Note: the PDK is modified. The flow below ran on ASAP7 with modified .lib files, in which the cells' delays, pin capacitances and power were randomly rescaled. The results are therefore not those of the original ASAP7. The other PDK files (.lef, .gds, wire RC) are unchanged.

==> src/rtl/upc_scanner.sv <==
`default_nettype none
// ============================================================================
// Module      : upc_scanner
// Description : Serial barcode-head frame receiver. Samples sdata on clock
//               edges qualified by bit_en and decodes a 7-bit frame:
//               start(1), u, p, c, m, even parity, stop(0).
//               A good frame loads {u,p,c,m}, pulses valid and bumps a
//               saturating item counter; a bad frame pulses frame_err only.
// Ports       : clk        - rising-edge clock
//               reset      - asynchronous active-high reset
//               sdata      - serial scan data
//               bit_en     - sample strobe for sdata
//               u,p,c,m    - last accepted code (MSB..LSB), registered
//               valid      - one-cycle pulse, new code on u,p,c,m
//               frame_err  - one-cycle pulse, frame rejected
//               item_count - accepted frames, saturates at 255
// Revision    : 1.0 - initial release
// ============================================================================
module upc_scanner (
    input  logic       clk,
    input  logic       reset,
    input  logic       sdata,
    input  logic       bit_en,
    output logic       u,
    output logic       p,
    output logic       c,
    output logic       m,
    output logic       valid,
    output logic       frame_err,
    output logic [7:0] item_count
);

    typedef enum logic [1:0] {
        IDLE   = 2'd0,
        DATA   = 2'd1,
        PARITY = 2'd2,
        STOP   = 2'd3
    } state_t;

    localparam logic [7:0] c_count_max = 8'hFF;

    state_t     r_state;
    logic [1:0] r_bit_cnt;
    logic [3:0] r_shift;
    logic       r_parity;
    logic [3:0] r_code;
    logic       r_valid;
    logic       r_frame_err;
    logic [7:0] r_count;

    // Frame is good when data plus parity have even weight and stop is low.
    logic w_frame_good;
    assign w_frame_good = ~(^r_shift ^ r_parity) & ~sdata;

    always_ff @(posedge clk or posedge reset) begin
        if (reset) begin
            r_state     <= IDLE;
            r_bit_cnt   <= 2'd0;
            r_shift     <= 4'd0;
            r_parity    <= 1'b0;
            r_code      <= 4'd0;
            r_valid     <= 1'b0;
            r_frame_err <= 1'b0;
            r_count     <= 8'd0;
        end else begin
            // Pulses last a single cycle unless re-armed below.
            r_valid     <= 1'b0;
            r_frame_err <= 1'b0;
            if (bit_en) begin
                case (r_state)
                    IDLE: begin
                        if (sdata) begin
                            r_state   <= DATA;
                            r_bit_cnt <= 2'd0;
                        end
                    end
                    DATA: begin
                        r_shift   <= {r_shift[2:0], sdata};
                        r_bit_cnt <= r_bit_cnt + 2'd1;
                        if (r_bit_cnt == 2'd3) begin
                            r_state <= PARITY;
                        end
                    end
                    PARITY: begin
                        r_parity <= sdata;
                        r_state  <= STOP;
                    end
                    STOP: begin
                        r_state <= IDLE;
                        if (w_frame_good) begin
                            r_code  <= r_shift;
                            r_valid <= 1'b1;
                            if (r_count != c_count_max) begin
                                r_count <= r_count + 8'd1;
                            end
                        end else begin
                            r_frame_err <= 1'b1;
                        end
                    end
                    default: r_state <= IDLE;
                endcase
            end
        end
    end

    assign u          = r_code[3];
    assign p          = r_code[2];
    assign c          = r_code[1];
    assign m          = r_code[0];
    assign valid      = r_valid;
    assign frame_err  = r_frame_err;
    assign item_count = r_count;

endmodule
`default_nettype wire

==> config.mk <==
export PLATFORM = asap7
export DESIGN_NAME = upc_scanner
export DESIGN_NICKNAME = d
export VERILOG_FILES = /design/src/rtl/upc_scanner.sv
export SDC_FILE = /design/constraint.sdc
export NUM_CORES = 1
export LEC_CHECK = 0
export BUFFER_PORTS_ARGS = -buffer_cell BUFx2_ASAP7_75t_R
export CAP_MARGIN = 20
export CORE_MARGIN = 1
export CORE_UTILIZATION = 61
export CORNER = TC
export CTS_CLUSTER_SIZE = 25
export DETAILED_ROUTE_END_ITERATION = 16
export PLACE_DENSITY_LB_ADDON = 0.08
export SYNTH_ARGS = -nofsm -noshare
export SYNTH_HDL_FRONTEND = slang
export SYNTH_SLANG_ARGS = --single-unit
export TC_NLDM_LIB_FILES = /design/modified/asap7sc7p5t_AO_RVT_TT_nldm_211120.lib /design/modified/asap7sc7p5t_INVBUF_RVT_TT_nldm_220122.lib /design/modified/asap7sc7p5t_OA_RVT_TT_nldm_211120.lib /design/modified/asap7sc7p5t_SIMPLE_RVT_TT_nldm_211120.lib /design/modified/asap7sc7p5t_SEQ_RVT_TT_nldm_220123.lib
==> constraint.sdc <==
# times in ps, capacitances in fF
create_clock -name clk -period 431 [get_ports clk]
set_input_delay 64.65 -clock clk [delete_from_list [all_inputs] [get_ports clk]]
set_output_delay 64.65 -clock clk [all_outputs]
set_load 1 [all_outputs]
==> asap7_excerpts/config.mk <==
# Some lines of asap7/config.mk
# A value set with ?= is a default, which the design's own settings replace.
export DONT_USE_CELLS          = *x1p*_ASAP7* *xp*_ASAP7*
export DONT_USE_CELLS          += SDF* ICG*
export IO_PLACER_H             ?= M4
export IO_PLACER_V             ?= M5
export PLACE_DENSITY ?= 0.60
export MIN_ROUTING_LAYER       ?= M2
export MIN_CLK_ROUTING_LAYER   ?= M4
export MAX_ROUTING_LAYER       ?= M7
==> asap7_excerpts/tech.lef <==
# Some lines of asap7/lef/asap7_tech_1x_201209.lef
LAYER M2
  TYPE ROUTING ;
  DIRECTION HORIZONTAL ;
  WIDTH 0.018 ;
  PITCH 0.045 0.036 ;
END M2
LAYER M3
  TYPE ROUTING ;
  DIRECTION VERTICAL ;
  PITCH 0.036 ;
  WIDTH 0.018 ;
END M3
LAYER M4
  TYPE ROUTING ;
  DIRECTION HORIZONTAL ;
  PITCH 0.048 ;
  WIDTH 0.024 ;
END M4
LAYER M5
  TYPE ROUTING ;
  DIRECTION VERTICAL ;
  PITCH 0.048 ;
  WIDTH 0.024 ;
END M5
LAYER M6
  TYPE ROUTING ;
  DIRECTION HORIZONTAL ;
  PITCH 0.064 ;
  WIDTH 0.032 ;
END M6
LAYER M7
  TYPE ROUTING ;
  DIRECTION VERTICAL ;
  PITCH 0.064 ;
  WIDTH 0.032 ;
  TYPE ROUTING ;
  DIRECTION VERTICAL ;
END M7
# Some lines of asap7/lef/asap7sc7p5t_28_R_1x_220121a.lef
SITE asap7sc7p5t
  CLASS CORE ;
  SIZE 0.054 BY 0.270 ;
END asap7sc7p5t
==> asap7_excerpts/setRC.tcl <==
# Some lines of asap7/setRC.tcl
# Resistance in kohm and capacitance in fF, per um of wire. Final timing uses extracted values instead.
set_layer_rc -layer M2 -resistance 4.62311E-02 -capacitance 1.84542E-01
set_layer_rc -layer M3 -resistance 3.63251E-02 -capacitance 1.53955E-01
set_layer_rc -layer M4 -resistance 2.03083E-02 -capacitance 1.89434E-01
set_layer_rc -layer M5 -resistance 1.93005E-02 -capacitance 1.71593E-01
set_layer_rc -layer M6 -resistance 1.18619E-02 -capacitance 1.76146E-01
set_layer_rc -layer M7 -resistance 1.25311E-02 -capacitance 1.47030E-01
set_wire_rc -signal -resistance 3.23151E-02 -capacitance 1.73323E-01
set_wire_rc -clock -resistance 5.13971E-02 -capacitance 1.44549E-01
==> asap7_excerpts/modified/cells.lib <==
/* modified .lib: these are not the original PDK's values */
/* Excerpt of the modified library that the flow read. Cells: for some kinds of gate, the type with
   the most total area after synthesis (run 1). It also covers part of the worst setup path after
   synthesis (run 1). Some of that path's arcs have their delay table, with only the index points
   near the path's slews and loads. Of an arc's conditions, only those that set its delay on the
   path are kept. Further tables are examples, with their first few index points only. All files
   have the units and conditions of the first. Other cells, attributes and tables are omitted. */
/* /design/modified/asap7sc7p5t_AO_RVT_TT_nldm_211120.lib (modified) */
library (asap7sc7p5t_AO_RVT_TT_nldm_211120) {
  delay_model : table_lookup;
  capacitive_load_unit (1,ff);
  leakage_power_unit : "1pW";
  time_unit : "1ps";
  voltage_unit : "1V";
  nom_voltage : 0.7;
  lu_table_template (delay_template_7x7_x1) {
    variable_1 : input_net_transition;
    variable_2 : total_output_net_capacitance;
  }
  cell (AOI21x1_ASAP7_75t_R) {
    area : 0.11664;
    leakage_power () {
      value : 302.162;
    }
    pin (Y) {
      direction : output;
      function : "(!A1 * !B) + (!A2 * !B)";
      max_capacitance : 23.04;
      timing () {
        related_pin : "A1";
        timing_sense : negative_unate;
        timing_type : combinational;
        cell_rise (delay_template_7x7_x1) {
          index_1 ("5, 10");
          index_2 ("0.36, 0.72, 1.44");
          values ( \
            "6.08575, 7.22387, 9.41073", \
            "7.01468, 8.142, 10.3419" \
          );
        }
      }
    }
    pin (A1) {
      direction : input;
      capacitance : 1.17927;
      rise_capacitance : 1.16476;
      fall_capacitance : 1.17927;
    }
    pin (A2) {
      direction : input;
      capacitance : 1.02109;
      rise_capacitance : 1.02109;
      fall_capacitance : 1.02021;
    }
    pin (B) {
      direction : input;
      capacitance : 1.20243;
      rise_capacitance : 1.20243;
      fall_capacitance : 1.20034;
    }
  }
}
/* /design/modified/asap7sc7p5t_INVBUF_RVT_TT_nldm_220122.lib (modified) */
library (asap7sc7p5t_INVBUF_RVT_TT_nldm_211120) {
  lu_table_template (delay_template_7x7_x1) {
    variable_1 : input_net_transition;
    variable_2 : total_output_net_capacitance;
  }
  cell (BUFx2_ASAP7_75t_R) {
    area : 0.0729;
    leakage_power () {
      value : 163.711;
    }
    pin (Y) {
      direction : output;
      function : "A";
      max_capacitance : 92.16;
      timing () {
        related_pin : "A";
        timing_sense : positive_unate;
        timing_type : combinational;
        cell_rise (delay_template_7x7_x1) {
          index_1 ("5, 10, 20");
          index_2 ("1.44, 2.88, 5.76");
          values ( \
            "9.5979, 11.477, 14.8632", \
            "10.6054, 12.445, 15.8933", \
            "12.4363, 14.2884, 17.6597" \
          );
        }
      }
    }
    pin (A) {
      direction : input;
      capacitance : 0.502222;
      rise_capacitance : 0.502222;
      fall_capacitance : 0.502176;
    }
  }
  cell (INVx1_ASAP7_75t_R) {
    area : 0.04374;
    leakage_power () {
      value : 79.2961;
    }
    pin (Y) {
      direction : output;
      function : "!A";
      max_capacitance : 46.08;
      timing () {
        related_pin : "A";
        timing_sense : negative_unate;
        timing_type : combinational;
        cell_rise (delay_template_7x7_x1) {
          index_1 ("5, 10, 20");
          index_2 ("0.72, 1.44, 2.88");
          values ( \
            "6.28551, 8.95554, 14.1737", \
            "7.91642, 10.5705, 15.7547", \
            "10.5498, 13.8944, 19.2598" \
          );
        }
      }
    }
    pin (A) {
      direction : input;
      capacitance : 0.743914;
      rise_capacitance : 0.743914;
      fall_capacitance : 0.743576;
    }
  }
}
/* /design/modified/asap7sc7p5t_OA_RVT_TT_nldm_211120.lib (modified) */
library (asap7sc7p5t_OA_RVT_TT_nldm_211120) {
  lu_table_template (delay_template_7x7_x1) {
    variable_1 : input_net_transition;
    variable_2 : total_output_net_capacitance;
  }
  power_lut_template (power_template_7x7_x1) {
    variable_1 : input_transition_time;
    variable_2 : total_output_net_capacitance;
  }
  cell (OA21x2_ASAP7_75t_R) {
    area : 0.10206;
    leakage_power () {
      value : 318.301;
    }
    pin (Y) {
      direction : output;
      function : "(A1 * B) + (A2 * B)";
      max_capacitance : 92.16;
      timing () {
        related_pin : "A1";
        timing_sense : positive_unate;
        timing_type : combinational;
        cell_rise (delay_template_7x7_x1) {
          index_1 ("5, 10, 20");
          index_2 ("1.44, 2.88, 5.76");
          values ( \
            "10.7278, 12.6035, 15.859", \
            "11.5013, 13.3757, 16.6272", \
            "13.1849, 15.0309, 18.2881" \
          );
        }
      }
      internal_power () {
        related_pin : "B";
        when : "(!A1 * A2)";
        rise_power (power_template_7x7_x1) {
          index_1 ("5, 10");
          index_2 ("1.44, 2.88");
          values ( \
            "0.145887, 0.152937", \
            "0.142777, 0.149614" \
          );
        }
      }
    }
    pin (A1) {
      direction : input;
      capacitance : 0.599059;
      rise_capacitance : 0.590917;
      fall_capacitance : 0.599059;
    }
    pin (A2) {
      direction : input;
      capacitance : 0.631682;
      rise_capacitance : 0.630638;
      fall_capacitance : 0.631682;
    }
    pin (B) {
      direction : input;
      capacitance : 0.618466;
      rise_capacitance : 0.618466;
      fall_capacitance : 0.61032;
    }
  }
}
/* /design/modified/asap7sc7p5t_SIMPLE_RVT_TT_nldm_211120.lib (modified) */
library (asap7sc7p5t_SIMPLE_RVT_TT_nldm_211120) {
  lu_table_template (delay_template_7x7_x1) {
    variable_1 : input_net_transition;
    variable_2 : total_output_net_capacitance;
  }
  power_lut_template (power_template_7x7_x1) {
    variable_1 : input_transition_time;
    variable_2 : total_output_net_capacitance;
  }
  cell (AND2x2_ASAP7_75t_R) {
    area : 0.08748;
    leakage_power () {
      value : 277.104;
    }
    pin (Y) {
      direction : output;
      function : "(A * B)";
      max_capacitance : 92.16;
      timing () {
        related_pin : "A";
        timing_sense : positive_unate;
        timing_type : combinational;
        cell_rise (delay_template_7x7_x1) {
          index_1 ("5, 10");
          index_2 ("1.44, 2.88");
          values ( \
            "13.9313, 16.5003", \
            "14.7997, 17.3609" \
          );
        }
      }
    }
    pin (A) {
      direction : input;
      capacitance : 0.608991;
      rise_capacitance : 0.608991;
      fall_capacitance : 0.59233;
    }
    pin (B) {
      direction : input;
      capacitance : 0.663166;
      rise_capacitance : 0.662791;
      fall_capacitance : 0.663166;
    }
  }
  cell (NAND2x1_ASAP7_75t_R) {
    area : 0.08748;
    leakage_power () {
      value : 197.069;
    }
    pin (Y) {
      direction : output;
      function : "(!A) + (!B)";
      max_capacitance : 46.08;
      timing () {
        related_pin : "A";
        timing_sense : negative_unate;
        timing_type : combinational;
        cell_rise (delay_template_7x7_x1) {
          index_1 ("5, 10");
          index_2 ("0.72, 1.44, 2.88");
          values ( \
            "8.61299, 11.0733, 15.8719", \
            "10.0368, 12.5778, 17.3604" \
          );
        }
      }
    }
    pin (A) {
      direction : input;
      capacitance : 0.950576;
      rise_capacitance : 0.950576;
      fall_capacitance : 0.915812;
    }
    pin (B) {
      direction : input;
      capacitance : 0.950718;
      rise_capacitance : 0.949289;
      fall_capacitance : 0.950718;
    }
  }
  cell (NOR2x1_ASAP7_75t_R) {
    area : 0.08748;
    leakage_power () {
      value : 105.04;
    }
    pin (Y) {
      direction : output;
      function : "(!A * !B)";
      max_capacitance : 46.08;
    }
    pin (A) {
      direction : input;
      capacitance : 0.971319;
      rise_capacitance : 0.934831;
      fall_capacitance : 0.971319;
    }
    pin (B) {
      direction : input;
      capacitance : 0.986665;
      rise_capacitance : 0.986665;
      fall_capacitance : 0.984269;
    }
  }
  cell (NOR2x2_ASAP7_75t_R) {
    area : 0.1458;
    pin (Y) {
      direction : output;
      function : "(!A * !B)";
      max_capacitance : 92.16;
      timing () {
        related_pin : "B";
        timing_sense : negative_unate;
        timing_type : combinational;
        cell_rise (delay_template_7x7_x1) {
          index_1 ("10, 20, 40");
          index_2 ("1.44, 2.88, 5.76");
          values ( \
            "9.49532, 12.3585, 17.9036", \
            "11.9311, 15.3696, 20.9162", \
            "15.1898, 19.6759, 26.831" \
          );
        }
      }
    }
    pin (A) {
      direction : input;
      capacitance : 1.87287;
      rise_capacitance : 1.80676;
      fall_capacitance : 1.87287;
    }
    pin (B) {
      direction : input;
      capacitance : 1.98931;
      rise_capacitance : 1.98931;
      fall_capacitance : 1.98221;
    }
  }
  cell (OR3x1_ASAP7_75t_R) {
    area : 0.08748;
    leakage_power () {
      value : 185.719;
    }
    pin (Y) {
      direction : output;
      function : "(A) + (B) + (C)";
      max_capacitance : 46.08;
    }
    pin (A) {
      direction : input;
      capacitance : 0.520528;
      rise_capacitance : 0.520528;
      fall_capacitance : 0.518683;
    }
    pin (B) {
      direction : input;
      capacitance : 0.486695;
      rise_capacitance : 0.476734;
      fall_capacitance : 0.486695;
    }
    pin (C) {
      direction : input;
      capacitance : 0.486946;
      rise_capacitance : 0.476056;
      fall_capacitance : 0.486946;
    }
  }
  cell (OR4x1_ASAP7_75t_R) {
    area : 0.10206;
    pin (Y) {
      direction : output;
      function : "(A) + (B) + (C) + (D)";
      max_capacitance : 46.08;
      timing () {
        related_pin : "C";
        timing_sense : positive_unate;
        timing_type : combinational;
        cell_fall (delay_template_7x7_x1) {
          index_1 ("10, 20, 40, 80");
          index_2 ("1.44, 2.88");
          values ( \
            "36.1617, 41.9756", \
            "37.954, 43.7523", \
            "41.3378, 47.1266", \
            "46.7803, 52.7951" \
          );
        }
      }
    }
    pin (A) {
      direction : input;
      capacitance : 0.524634;
      rise_capacitance : 0.524634;
      fall_capacitance : 0.521398;
    }
    pin (B) {
      direction : input;
      capacitance : 0.485632;
      rise_capacitance : 0.476145;
      fall_capacitance : 0.485632;
    }
    pin (C) {
      direction : input;
      capacitance : 0.482044;
      rise_capacitance : 0.472586;
      fall_capacitance : 0.482044;
    }
    pin (D) {
      direction : input;
      capacitance : 0.499164;
      rise_capacitance : 0.488217;
      fall_capacitance : 0.499164;
    }
  }
  cell (OR4x2_ASAP7_75t_R) {
    area : 0.11664;
    pin (Y) {
      direction : output;
      function : "(A) + (B) + (C) + (D)";
      max_capacitance : 92.16;
      timing () {
        related_pin : "D";
        timing_sense : positive_unate;
        timing_type : combinational;
        cell_fall (delay_template_7x7_x1) {
          index_1 ("10, 20");
          index_2 ("2.88, 5.76");
          values ( \
            "45.0573, 51.5779", \
            "46.6825, 53.2154" \
          );
        }
      }
    }
    pin (A) {
      direction : input;
      capacitance : 0.522942;
      rise_capacitance : 0.522942;
      fall_capacitance : 0.522049;
    }
    pin (B) {
      direction : input;
      capacitance : 0.485388;
      rise_capacitance : 0.475075;
      fall_capacitance : 0.485388;
    }
    pin (C) {
      direction : input;
      capacitance : 0.482525;
      rise_capacitance : 0.472512;
      fall_capacitance : 0.482525;
    }
    pin (D) {
      direction : input;
      capacitance : 0.497849;
      rise_capacitance : 0.487023;
      fall_capacitance : 0.497849;
    }
  }
  cell (OR5x2_ASAP7_75t_R) {
    area : 0.13122;
    pin (Y) {
      direction : output;
      function : "(A) + (B) + (C) + (D) + (E)";
      max_capacitance : 92.16;
      timing () {
        related_pin : "E";
        timing_sense : positive_unate;
        timing_type : combinational;
        cell_rise (delay_template_7x7_x1) {
          index_1 ("10, 20");
          index_2 ("1.44, 2.88");
          values ( \
            "20.9721, 24.1937", \
            "24.0842, 27.29" \
          );
        }
      }
    }
    pin (A) {
      direction : input;
      capacitance : 0.455052;
      rise_capacitance : 0.455052;
      fall_capacitance : 0.453166;
    }
    pin (B) {
      direction : input;
      capacitance : 0.413141;
      rise_capacitance : 0.402944;
      fall_capacitance : 0.413141;
    }
    pin (C) {
      direction : input;
      capacitance : 0.411518;
      rise_capacitance : 0.401142;
      fall_capacitance : 0.411518;
    }
    pin (D) {
      direction : input;
      capacitance : 0.412854;
      rise_capacitance : 0.401772;
      fall_capacitance : 0.412854;
    }
    pin (E) {
      direction : input;
      capacitance : 0.44545;
      rise_capacitance : 0.433579;
      fall_capacitance : 0.44545;
    }
  }
  cell (TIEHIx1_ASAP7_75t_R) {
    area : 0.04374;
    leakage_power () {
      value : 1.25387;
    }
    pin (H) {
      direction : output;
      function : "1";
    }
  }
  cell (XNOR2x1_ASAP7_75t_R) {
    area : 0.17496;
    leakage_power () {
      value : 422.873;
    }
    pin (Y) {
      direction : output;
      function : "(A * B) + (!A * !B)";
      max_capacitance : 46.08;
      timing () {
        related_pin : "B";
        timing_sense : positive_unate;
        timing_type : combinational;
        when : "A";
        cell_rise (delay_template_7x7_x1) {
          index_1 ("10, 20");
          index_2 ("0.72, 1.44");
          values ( \
            "15.1781, 16.7159", \
            "16.8933, 18.3946" \
          );
        }
      }
      internal_power () {
        related_pin : "B";
        when : "!A";
        rise_power (power_template_7x7_x1) {
          index_1 ("5, 10, 20");
          index_2 ("0.72, 1.44");
          values ( \
            "0.26011, 0.261642", \
            "0.257952, 0.259259", \
            "0.255575, 0.256653" \
          );
        }
      }
    }
    pin (A) {
      direction : input;
      capacitance : 1.35241;
      rise_capacitance : 1.32286;
      fall_capacitance : 1.35241;
    }
    pin (B) {
      direction : input;
      capacitance : 1.34955;
      rise_capacitance : 1.33984;
      fall_capacitance : 1.34955;
    }
  }
}
/* /design/modified/asap7sc7p5t_SEQ_RVT_TT_nldm_220123.lib (modified) */
library (asap7sc7p5t_SEQ_RVT_TT_nldm_220123) {
  lu_table_template (delay_template_7x7) {
    variable_1 : input_net_transition;
    variable_2 : total_output_net_capacitance;
  }
  power_lut_template (passive_power_template_7x1) {
    variable_1 : input_transition_time;
  }
  cell (DFFASRHQNx1_ASAP7_75t_R) {
    area : 0.37908;
    leakage_power () {
      value : 637.707;
    }
    pin (QN) {
      direction : output;
      function : "IQN";
      max_capacitance : 46.08;
      timing () {
        related_pin : "CLK";
        timing_sense : non_unate;
        timing_type : rising_edge;
        cell_fall (delay_template_7x7) {
          index_1 ("5, 10");
          index_2 ("0.72, 1.44, 2.88");
          values ( \
            "38.7141, 43.0184, 49.7399", \
            "39.9806, 44.2948, 51.0196" \
          );
        }
      }
    }
    pin (CLK) {
      direction : input;
      capacitance : 0.555479;
      rise_capacitance : 0.555479;
      fall_capacitance : 0.553315;
      internal_power () {
        when : "(!D * !RESETN * !SETN * !QN)";
        rise_power (passive_power_template_7x1) {
          index_1 ("5, 10");
          values ( \
            "0.280365, 0.277313" \
          );
        }
      }
    }
    pin (D) {
      direction : input;
      capacitance : 0.674015;
      rise_capacitance : 0.674015;
      fall_capacitance : 0.670506;
    }
    pin (RESETN) {
      direction : input;
      capacitance : 0.887748;
      rise_capacitance : 0.887748;
      fall_capacitance : 0.884789;
    }
    pin (SETN) {
      direction : input;
      capacitance : 1.29534;
      rise_capacitance : 1.29269;
      fall_capacitance : 1.29534;
    }
    ff (IQN,IQNN) {
      clear : "!SETN";
      clocked_on : "CLK";
      next_state : "!D";
      preset : "!RESETN";
    }
  }
}
The following results are with the modified .lib, not the original.
Word level (Yosys, flattened, before mapping)
Index checks and enable logic that the tools add are counted.
Storage, ports and cells
  register bits after elaboration: 23
  input port bits: 4
  logic and storage cells: 41
Cells by class
  muxes and demuxes: 11
  reduce and logical (&&, ||, !) cells: 9
  equality and inequality tests: 7
  bitwise gates (word level): 4
  add/subtract/negate cells: 2
Operators by type and width (count)
  $reduce_and 3->1: 3
  $add 8x1->8 const B: 1
  $ne 8x8->1 const B: 1
  $pmux 2 s4: 1
  $eq 2x2->1 const B: 3
  $mux 1: 6
  $mux 2: 3
  $ne 2x2->1 const B: 2
  $pmux 2 s2: 1
  $reduce_and 2->1: 2
  $reduce_and 4->1: 1
  $reduce_xor 4->1: 1
  $add 2x1->2 const B: 1
  $eq 2x1->1 const B: 1
  $logic_not 2->1: 1
  $not 1->1: 2
  $reduce_bool 2->1: 1
  $and 1x1->1: 1
  $xor 1x1->1: 1

Longest topological paths before layout
Gate-level depths: netlist (run 1).
  depth in word-level cells: 7
  depth in mapped cells: 7

Least setup slack after synthesis (run 1)
Ideal clock, no wire load.
  kind: register to register
  start: reg r_count[2] (netlist: item_count[2])
  end: reg r_count[5] (netlist: item_count[5])
  cell stages (with the launch flop): 6
  arrival: 184.4 ps
  path buffers: 0
  data required time: 415.5 ps
  period minus slack after synthesis: 199.8 ps
  setup slack: 231.2 ps
  cells stage by stage: DFFASRHQNx1 OR4x1 OR4x2 NOR2x2 OR5x2 XNOR2x1
On the way
  word-level cells in the longest chain between the ends: 2
  elaborated cells between the ends (all ways): 3
  those cells by class: 1 x add/sub; 1 x eq/ne; 1 x reduce/logical
RTL lines
  start: declaration: RTL line 49  | logic [7:0] r_count;
  start signal: assignment: RTL line 94  | r_count <= r_count + 8'd1;
  parallel branches: the longest is 2 deep, another holds $add 8x1->8
Several ways; the timed one is not identified.
A chain may end at the register's enable or synchronous reset.

Worst setup path after layout (run 1)
  start: reg r_state[0]
  end: reg r_count[3] (netlist: item_count[3])
On the way
  word-level cells in the longest chain between the ends: 2
RTL lines
  start: declaration: RTL line 42  | state_t r_state;
  start signal: assignment: RTL line 57  | r_state <= IDLE;
  start signal: assignment: RTL line 73  | r_state <= DATA;
  start signal: assignment: RTL line 81  | r_state <= PARITY;
  $eq 2x2->1: RTL line 70  | case (r_state)
  $reduce_and 4->1 (no source line)
No other way between the ends.

Use of the excerpt's cells after synthesis (run 1)
Instances and area
  DFFASRHQNx1: count 23, area of all instances 8.719 um2
  XNOR2x1: count 7, area of all instances 1.225 um2
  OA21x2: count 10, area of all instances 1.021 um2
  AOI21x1: count 8, area of all instances 0.933 um2
  INVx1: count 21, area of all instances 0.919 um2
  OR3x1: count 7, area of all instances 0.612 um2
  OR4x2: count 4, area of all instances 0.467 um2
  BUFx2: count 4, area of all instances 0.292 um2
  AND2x2: count 3, area of all instances 0.262 um2
  NAND2x1: count 3, area of all instances 0.262 um2
  OR5x2: count 2, area of all instances 0.262 um2
  OR4x1: count 2, area of all instances 0.204 um2
  NOR2x1: count 2, area of all instances 0.175 um2
  NOR2x2: count 1, area of all instances 0.146 um2
  TIEHIx1: count 1, area of all instances 0.044 um2
  other types (11): count 16, area of all instances 1.968 um2
  total: count 114, area of all instances 17.511 um2

Slew, load and delay along the worst setup path after synthesis (run 1)
Ideal clock, no wire load.
Launch
  kind: register to register
  launch clock arrival: 0.0 ps
Arc by arc
  DFFASRHQNx1: arc CLK to QN, edge in and out rise to fall, slew at the input 0.0 ps, load 1.68 fF, arc delay 42.9 ps
  OR4x1: arc C to Y, edge in and out fall to fall, slew at the input 21.8 ps, load 1.88 fF, arc delay 40.0 ps
  OR4x2: arc D to Y, edge in and out fall to fall, slew at the input 19.5 ps, load 3.18 fF, arc delay 47.3 ps
  NOR2x2: arc B to Y, edge in and out fall to rise, slew at the input 20.8 ps, load 2.80 fF, arc delay 15.4 ps
  OR5x2: arc E to Y, edge in and out rise to rise, slew at the input 19.5 ps, load 1.34 fF, arc delay 23.7 ps
  XNOR2x1: arc B to Y, edge in and out rise to rise, slew at the input 10.4 ps, load 0.67 fF, arc delay 15.1 ps
At the end point
  arrival: 184.4 ps
  data required time: 415.5 ps
  setup slack: 231.2 ps

The following results are with the modified .lib, not the original.
==> results.tsv, run 1 <==
stage	metric	value	unit
power	Clock power frac	11.8	%
sta	Hold Slack	43.80	ps
critical_path	FF-to-FF Start	r_state[0]	
sta	Worst Skew	4.250	ps
floorplanning	Initial Utilization	64.50	%
clock_tree	root buffer cell	BUFx2	
sta	setup TNS	0	ps
sta	Slew @ Worst Pin	202.8	ps
floorplanning	Die Width	7.357	um
critical_path	worst stage delay on the critical path	66	ps
synth	Netlist cell types	26	
sta	Final Hold Viols	0	
worst_hold_path	min-delay worst type	input port to register	
clock_tree	post-cts resize count	0	
cells_and_area	area delta synth->final	18.48	%
run	MaxCap Viol Count	0	
global_route	pin count of the biggest net entering global routing	24	
synth	Yosys Warn Count	1	
synth	Avg Cell Area, Syn	0.1536	um2
floorplanning	Die ar.	54.13	um2
critical_path	Critical R2R Capture	item_count[3]	
power	Sw Share	43.40	%
critical_path	CP delay by family, top	simple AND/OR/NAND/NOR gates	
clock_tree	CTS tree	done	
placement	DP HPWL	198.3	um
clock_tree	clock transition at the registers of the reported paths	28	ps
critical_path	critical path class	register to register	
global_route	grt ovf	0	
clock_tree	Hold Buf Count CTS	0	
global_route	global-route wire length before repair	455	um
power	Flop pwr share	42.4	%
floorplanning	Core Area	27.15	um2
status	status	finished clean	
critical_path	Critical Path Fanout Max	13	
sta	Slew Viols, Final	0	
power	Pint	0.1525	mW
sta	Slew headroom	36.62	%
routing	WL/cell	1.353	um
cells_and_area	antenna diode count	0	
floorplanning	Die Ht	7.357	um
routing	Vias/cell	5.695	
synth	Mapped Cells	114	
sta	Final Cycle Share	53.91	%
critical_path	Crit-path slowest cell	DFFASRHQNx1	
clock_tree	H-tree levels	1	
sta	Worst Slack Setup Final	198.7	ps
power	pwr dens	12980	nW/um2
cells_and_area	# nets final	157	
clock_tree	setup bufs post-CTS	0	
synth	Synth area leaders	DFFASRHQNx1 50%, XNOR2x1 7.0%, OA21x2 5.8%	
placement	routability congestion estimate	0.4954	
critical_path	Worst Path Buf+Inv	1	
clock_tree	# clock sinks	23	
sta	RSZ-0062 raised after global routing	no	
floorplanning	IO Pins	18	
synth	Seq/Total Area, Yosys	49.79	%
critical_path	CP Launch Point	r_state[0]	
power	LEAKAGE	26.36	nW
critical_path	R2R Setup Slk	199	ps
critical_path	Reg2Reg Depth	5	
routing	Via Count	1082	
synth	Synth top area share	49.79	%
critical_path	critical path arrival	249	ps
synth	synthesized cell area	17.51	um2
routing	DRT Wirelength	257	um
critical_path	CP Launch Type	register	
sta	Fmax	4304	MHz
global_route	number of global-route vias before repair	1031	
placement	dpl ws	203.8	ps
critical_path	Setup crit end	item_count[3]	
global_route	gr usage total	6.914	%
power	worst vdd ir	6.136	mV
critical_path	Critical Path Stages	5	
critical_path	critical path capture point type	register	
critical_path	worst path cell trace	INVx2 > NAND2x1 > OR3x1 > OR5x2 > XNOR2x1	
floorplanning	row count	19	
critical_path	WP data required	447	ps
power	Gate power share	45.8	%
routing	Routed Antenna Nets	0	
clock_tree	Num CTS Buffers	3	
cells_and_area	share of layout cells above drive strength 1	33.55	%
synth	synthesized flop and latch total	23	
placement	PortBufs	17	
routing	TritonRoute pass-1 iters	2	
sta	Setup-failing EPs final	0	
routing	DRC errors left	0	
synth	Yosys top cell by area	DFFASRHQNx1	
clock_tree	later-pin clock latency in the skew report	30	ps
power	Psw	0.1169	mW
routing	Starting DRT DRC Count	12	
clock_tree	clk buf depth	2	
sta	Tmin final	232.3	ps
how the worst min path moves through the flow:
stage	from	end	depth (start not counted)
global route	sdata	r_shift[0]	2
finish	sdata	r_shift[0]	2
detailed placement	r_bit_cnt[0]	r_bit_cnt[0]	1
global placement	r_bit_cnt[0]	r_bit_cnt[0]	1
floorplan	r_bit_cnt[0]	r_bit_cnt[0]	1
CTS	sdata	r_shift[0]	2
layout by cell type, fill, tap and decap left out, types with 2 or more instances in the layout:
cell / synthesis / final
TIEHIx1: 1 / 23
XNOR2x1: 7 / 7
OAI21x1: 2 / 2
NAND2x1: 3 / 3
OA211x2: 2 / 2
NOR2x1: 2 / 2
AOI21x1: 8 / 8
OR5x2: 2 / 2
OR2x2: 3 / 3
OR4x1: 2 / 2
XNOR2x2: 2 / 2
OA21x2: 10 / 10
OR4x2: 4 / 4
BUFx2: 4 / 20
AND2x2: 3 / 3
INVx1: 21 / 21
OR3x1: 7 / 7
DFFASRHQNx1: 23 / 23
power groups by stage:
stage	logic [mW]	registers [mW]	clock network (mW)
6_report	0.123	0.114	0.0319
5_1_grt	0.131	0.116	0.0345
4_1_cts	0.124	0.114	0.0323
3_5_place_dp	0.123	0.116	0
3_3_place_gp	0.122	0.116	0
2_1_floorplan	0.119	0.109	0
synth_stat cells (all sizes together):
| master | instances |
|---|---|
| XOR2 | 1 |
| NOR3 | 1 |
| OR3 | 7 |
| AOI21 | 8 |
| OR5 | 2 |
| AND2 | 3 |
| NOR2 | 3 |
| XNOR2 | 9 |
| INV | 22 |
| TIEHI | 1 |
| OAI21 | 2 |
| OA211 | 2 |
| AND3 | 1 |
| BUF | 5 |
| OA21 | 10 |
| OR4 | 6 |
| OR2 | 3 |
| OA31 | 1 |
| NAND2 | 3 |
| OAI22 | 1 |
| DFFASRHQN | 23 |
stage by stage:
| step | area, um2 | power, mW | utilization, % | instances |
|---|---|---|---|---|
| 2_1_floorplan | 18.47 | 0.2282 | - | 136 |
| 3_5_place_dp | 20.44 | 0.2397 | 75.30 | 186 |
| 5_1_grt | 20.75 | 0.2820 | 76.42 | 190 |
| 3_3_place_gp | 20.44 | 0.2374 | 75.30 | 186 |
| 4_1_cts | 20.75 | 0.2705 | 76.42 | 190 |
| 6_report | 20.75 | 0.2694 | 76.42 | 190 |
sequential cells by signal, summed over array words and instances (netlist names):
| register | count |
|---|---|
| frame_err | 1 |
| r_shift | 4 |
| item_count | 8 |
| r_state | 2 |
| r_parity | 1 |
| r_code | 4 |
| valid | 1 |
| r_bit_cnt | 2 |
final cells by class:
cell class | instances | area, um2
Timing Repair Buffer | 17 | 1.239
Tie cell | 23 | 1.006
Tap cell | 38 | 1.108
Inverter | 22 | 0.9769
Multi-Input combinational cell | 63 | 7.392
Sequential cell | 23 | 8.719
Clock inverter | 1 | 0.08748
Clock buffer | 3 | 0.2187
Fill cell | 111 | 6.401
cells by family after synthesis:
logic type,count (synthesis),share of synthesized area [%]
simple gates,29,16.57
buf+inv,27,7.744
compound gates,24,15.90
flops,23,49.79
xor+xnor,10,9.742
other cells,1,0.2498
per-layer routing:
metal | track usage [%] | wire length, um
M4 | 2.093 | 22
M6 | 0 | 0
M3 | 14.15 | 135
M5 | 3.786 | 16
M2 | 14.02 | 83
M7 | 0 | 0
Power figures use the tool's default switching activity.
==> inputs of run 2 (changes only) <==
CORE_UTILIZATION = 57   (was 61)
clock period = 230 ps   (was 431 ps; I/O delays follow)
The following results are with the modified .lib, not the original.
==> results.tsv, run 2 (synthesis gave the netlist of run 1 again) <==
stage	metric	value	unit
sta	RSZ-0062 raised after global routing	no	
critical_path	worst path cell trace	OR4x1 > OR4x2 > NOR2x2 > OR5x2 > XNOR2x1	
cells_and_area	area delta synth->final	22.31	%
cells_and_area	share of layout cells above drive strength 1	36.48	%
critical_path	Worst Path Buf+Inv	0	
cells_and_area	commonest cells after routing, fill and taps aside	23 x DFFASRHQNx1, 23 x TIEHIx1, 21 x INVx1	
clock_tree	clk buf depth	2	
floorplanning	Initial Utilization	58.87	%
floorplanning	Die Ht	7.542	um
clock_tree	CTS tree	done	
global_route	grt ovf	0	
routing	Via Count	1077	
global_route	number of global-route vias before repair	998	
sta	Slew headroom	82.16	%
power	pwr dens	24940	nW/um2
routing	DRC errors left	0	
routing	Vias/cell	5.412	
cells_and_area	antenna diode count	0	
critical_path	critical path class	register to register	
clock_tree	Num CTS Buffers	3	
cells_and_area	post-route cell area	21.42	um2
power	LEAKAGE	27.44	nW
clock_tree	clock transition at the registers of the reported paths	24	ps
cells_and_area	max reg flops	8	
critical_path	FF-to-FF Start	item_count[2]	
placement	DP HPWL	206.2	um
global_route	pin count of the biggest net entering global routing	24	
floorplanning	Die Width	7.542	um
routing	Starting DRT DRC Count	54	
floorplanning	row count	20	
run	MaxCap Viol Count	0	
routing	Routed Antenna Nets	0	
critical_path	Crit-path slowest cell	DFFASRHQNx1	
critical_path	worst stage delay on the critical path	50	ps
cells_and_area	fill count	159	
critical_path	WP data required	246	ps
placement	Placed Cells	195	
placement	routability congestion estimate	0.4907	
cells_and_area	# nets final	164	
floorplanning	Core Area	29.74	um2
floorplanning	IO Pins	18	
status	status	finished clean	
sta	setup TNS	0	ps
sta	Worst Skew	2.685	ps
clock_tree	# clock sinks	23	
clock_tree	Hold Buf Count CTS	0	
critical_path	critical path arrival	225	ps
routing	WL/cell	1.291	um
sta	Tmin final	208.7	ps
global_route	gr usage total	5.799	%
sta	Slew @ Worst Pin	57.08	ps
routing	DRT Wirelength	257	um
critical_path	R2R Setup Slk	21	ps
critical_path	critical path capture point type	register	
power	worst vdd ir	16.31	mV
clock_tree	post-cts resize count	0	
critical_path	CP Launch Type	register	
worst_hold_path	Hold Crit Start	sdata	
cells_and_area	final std cells w/o fill	199	
floorplanning	Die ar.	56.88	um2
placement	PortBufs	17	
sta	Slew Viols, Final	0	
clock_tree	root buffer cell	BUFx2	
sta	Setup-failing EPs final	0	
clock_tree	H-tree levels	1	
clock_tree	later-pin clock latency in the skew report	27	ps
critical_path	CP Launch Point	item_count[2]	
sta	Final Cycle Share	90.74	%
sta	Fmax	4791	MHz
placement	post-placement cell area	21.11	um2
routing	TritonRoute pass-1 iters	2	
global_route	global-route wire length before repair	436	um
clock_tree	setup bufs post-CTS	0	
sta	Final Hold Viols	0	
critical_path	CP delay by family, top	simple AND/OR/NAND/NOR gates	
worst_hold_path	min-delay worst type	input port to register	
critical_path	Critical Path Fanout Max	6	
## run 2: changes by cell type in the layout (fill, tap and decap cells not counted)
cell and change:
BUFx3 +8, INVx4 -1
## run 2: path summary, 6_finish.rpt
check | to | depth (start not counted)
max | item_count[3] | 5
min | r_shift[0] | 2
max reg2reg | item_count[3] | 5
min reg2reg | r_bit_cnt[0] | 1
max in group asynchronous | r_bit_cnt[1] | 3
min in group asynchronous | item_count[6] | 3
## run 2: layout make-up
| type | count | area, um2 | area share [%] |
|---|---|---|---|
| Inverter | 22 | 0.9769 | 4.561 |
| Timing Repair Buffer | 24 | 1.852 | 8.645 |
| Multi-Input combinational cell | 63 | 7.392 | 34.51 |
| Clock buffer | 4 | 0.3062 | 1.430 |
| Sequential cell | 23 | 8.719 | 40.71 |
| Tap cell | 40 | 1.166 | 5.446 |
| Tie cell | 23 | 1.006 | 4.697 |
## run 2: where the power goes
group | switching, mW | total (mW) | internal [mW]
combinational | 0.148 | 0.276 | 0.128
clock | 0.0380 | 0.0569 | 0.0189
sequential | 0.0353 | 0.202 | 0.166
## run 2: routing by layer
layer / track usage [%] / wire [um] / vias up / share of wire (%)
M7: 0 / 0 / - / 0
M6: 0 / 0 / 0 / 0
M5: 1.689 / 6 / 0 / 2.3
M4: 1.941 / 26 / 9 / 10
M3: 11.51 / 132 / 62 / 51
M2: 13.32 / 92 / 582 / 36
M1: - / - / 424 / -
## run 2: through the flow
stage / util, % / hold WS (ps) / total power [mW] / setup WS, ps
finish: 72.01 / 17.97 / 0.5342 / 21.30
global route: 72.01 / 15.62 / 0.5567 / 15.57
CTS: 72.01 / 17.69 / 0.5372 / 21.14
detailed placement: 70.98 / 46.07 / 0.4809 / 22.38
global placement: 70.98 / 45.24 / 0.4768 / 25.90
floorplan: - / 37.59 / 0.4276 / 30.15
==> inputs of run 3 (changes only) <==
CAP_MARGIN = unset   (was 20)
MAX_ROUTING_LAYER = M5   (was unset)
PLACE_DENSITY = 0.8   (was unset)
PLACE_DENSITY_LB_ADDON = unset   (was 0.08)
The following results are with the modified .lib, not the original.
==> results.tsv, run 3 (synthesis gave the netlist of run 1 again) <==
stage	metric	value	unit
status	status	finished clean	
cells_and_area	# nets final	162	
sta	Final Hold Viols	0	
floorplanning	Core Area	29.74	um2
routing	Via Count	1074	
floorplanning	IO Pins	18	
cells_and_area	commonest cells after routing, fill and taps aside	23 x DFFASRHQNx1, 23 x TIEHIx1, 21 x INVx1	
floorplanning	row count	20	
clock_tree	post-cts resize count	0	
routing	DRC errors left	0	
sta	Tmin final	211.7	ps
routing	Vias/cell	5.452	
sta	Slew Viols, Final	0	
clock_tree	Hold Buf Count CTS	0	
critical_path	critical path capture point type	register	
clock_tree	CTS tree	done	
floorplanning	Initial Utilization	58.87	%
placement	DP HPWL	206.7	um
power	LEAKAGE	27.10	nW
sta	RSZ-0062 raised after global routing	no	
sta	Final Cycle Share	92.05	%
cells_and_area	antenna diode count	0	
routing	WL/cell	1.335	um
sta	Slew @ Worst Pin	55.58	ps
clock_tree	Num CTS Buffers	3	
critical_path	critical path class	register to register	
cells_and_area	max reg flops	8	
clock_tree	clock transition at the registers of the reported paths	26	ps
clock_tree	root buffer cell	BUFx2	
cells_and_area	fill count	147	
routing	Routed Antenna Nets	0	
critical_path	Critical Path Fanout Max	6	
cells_and_area	area delta synth->final	21.15	%
floorplanning	Die ar.	56.88	um2
cells_and_area	share of layout cells above drive strength 1	35.67	%
clock_tree	later-pin clock latency in the skew report	28	ps
run	MaxCap Viol Count	0	
global_route	grt ovf	0	
floorplanning	Die Ht	7.542	um
placement	PortBufs	17	
routing	TritonRoute pass-1 iters	2	
global_route	pin count of the biggest net entering global routing	24	
critical_path	WP data required	247	ps
sta	Worst Skew	3.063	ps
global_route	gr usage total	8.065	%
worst_hold_path	min-delay worst type	input port to asynchronous set/reset pin	
routing	DRT Wirelength	263	um
sta	setup TNS	0	ps
floorplanning	Die Width	7.542	um
power	Final Power	0.5246	mW
clock_tree	clk buf depth	2	
global_route	number of global-route vias before repair	1061	
critical_path	CP Launch Type	register	
global_route	global-route wire length before repair	462	um
power	worst vdd ir	13.99	mV
critical_path	critical path arrival	229	ps
clock_tree	setup bufs post-CTS	0	
power	pwr dens	24730	nW/um2
clock_tree	# clock sinks	23	
sta	Fmax	4723	MHz
sta	Setup-failing EPs final	0	
clock_tree	H-tree levels	1	
sta	Slew headroom	82.63	%
placement	routability congestion estimate	0.5255	
routing	Starting DRT DRC Count	33	
run 3: cell count changes in the layout (fill, tap and decap cells not counted):
cell and delta:
BUFx3 -3, INVx2 +1
run 3: where the power goes:
group          switching (mW)  leakage [nW]  internal [mW]
registers              0.0402          8.81          0.166
clock network          0.0404         0.325         0.0146
logic                   0.140          18.0          0.123
run 3: worst paths after layout:
kind	start	endpoint	slack, ps	cells past startpoint
min	reset	r_code[1]	15	3
max	item_count[2]	item_count[3]	18	5
min reg2reg	r_state[1]	r_state[1]	45	2
min in group clk	sdata	r_shift[0]	17	2
max in group asynchronous	reset	r_shift[2]	194	3
max reg2reg	item_count[2]	item_count[3]	18	5
run 3: worst max-delay path: stages, from the launching register on:
cell,delay [ps]
DFFASRHQNx1,51
OR4x1,43
OR4x2,48
NOR2x2,17
OR5x2,25
XNOR2x1,16
run 3: routing by layer:
metal	track usage [%]	routed length, um	vias to the layer above
M7	-	0	-
M6	-	0	0
M5	2.203	7	0
M4	1.725	23	10
M3	12.32	134	52
M2	14.07	98	594
M1	-	-	418
run 3: final cells by class:
type	count	area [um2]	area share, %
clock buffer	3	0.2187	1.031
clock inverter	1	0.05832	0.2749
inverter	22	0.9769	4.605
multi-input combinational	63	7.392	34.85
sequential	23	8.719	41.10
tap	40	1.166	5.498
tie	23	1.006	4.742
timing repair buffer	22	1.677	7.904
run 3: stage by stage:
step,worst slack [ps],instances,area [um2],utilization (%),hold slack [ps]
after global routing,13.83,197,21.21,71.32,15.15
after detailed placement,19.93,193,20.94,70.39,46.27
final,18.28,197,21.21,71.32,15.29
after floorplan,30.15,136,18.47,-,37.59
after CTS,19.03,197,21.21,71.32,16.62
after global placement,26.03,193,20.94,70.39,45.16
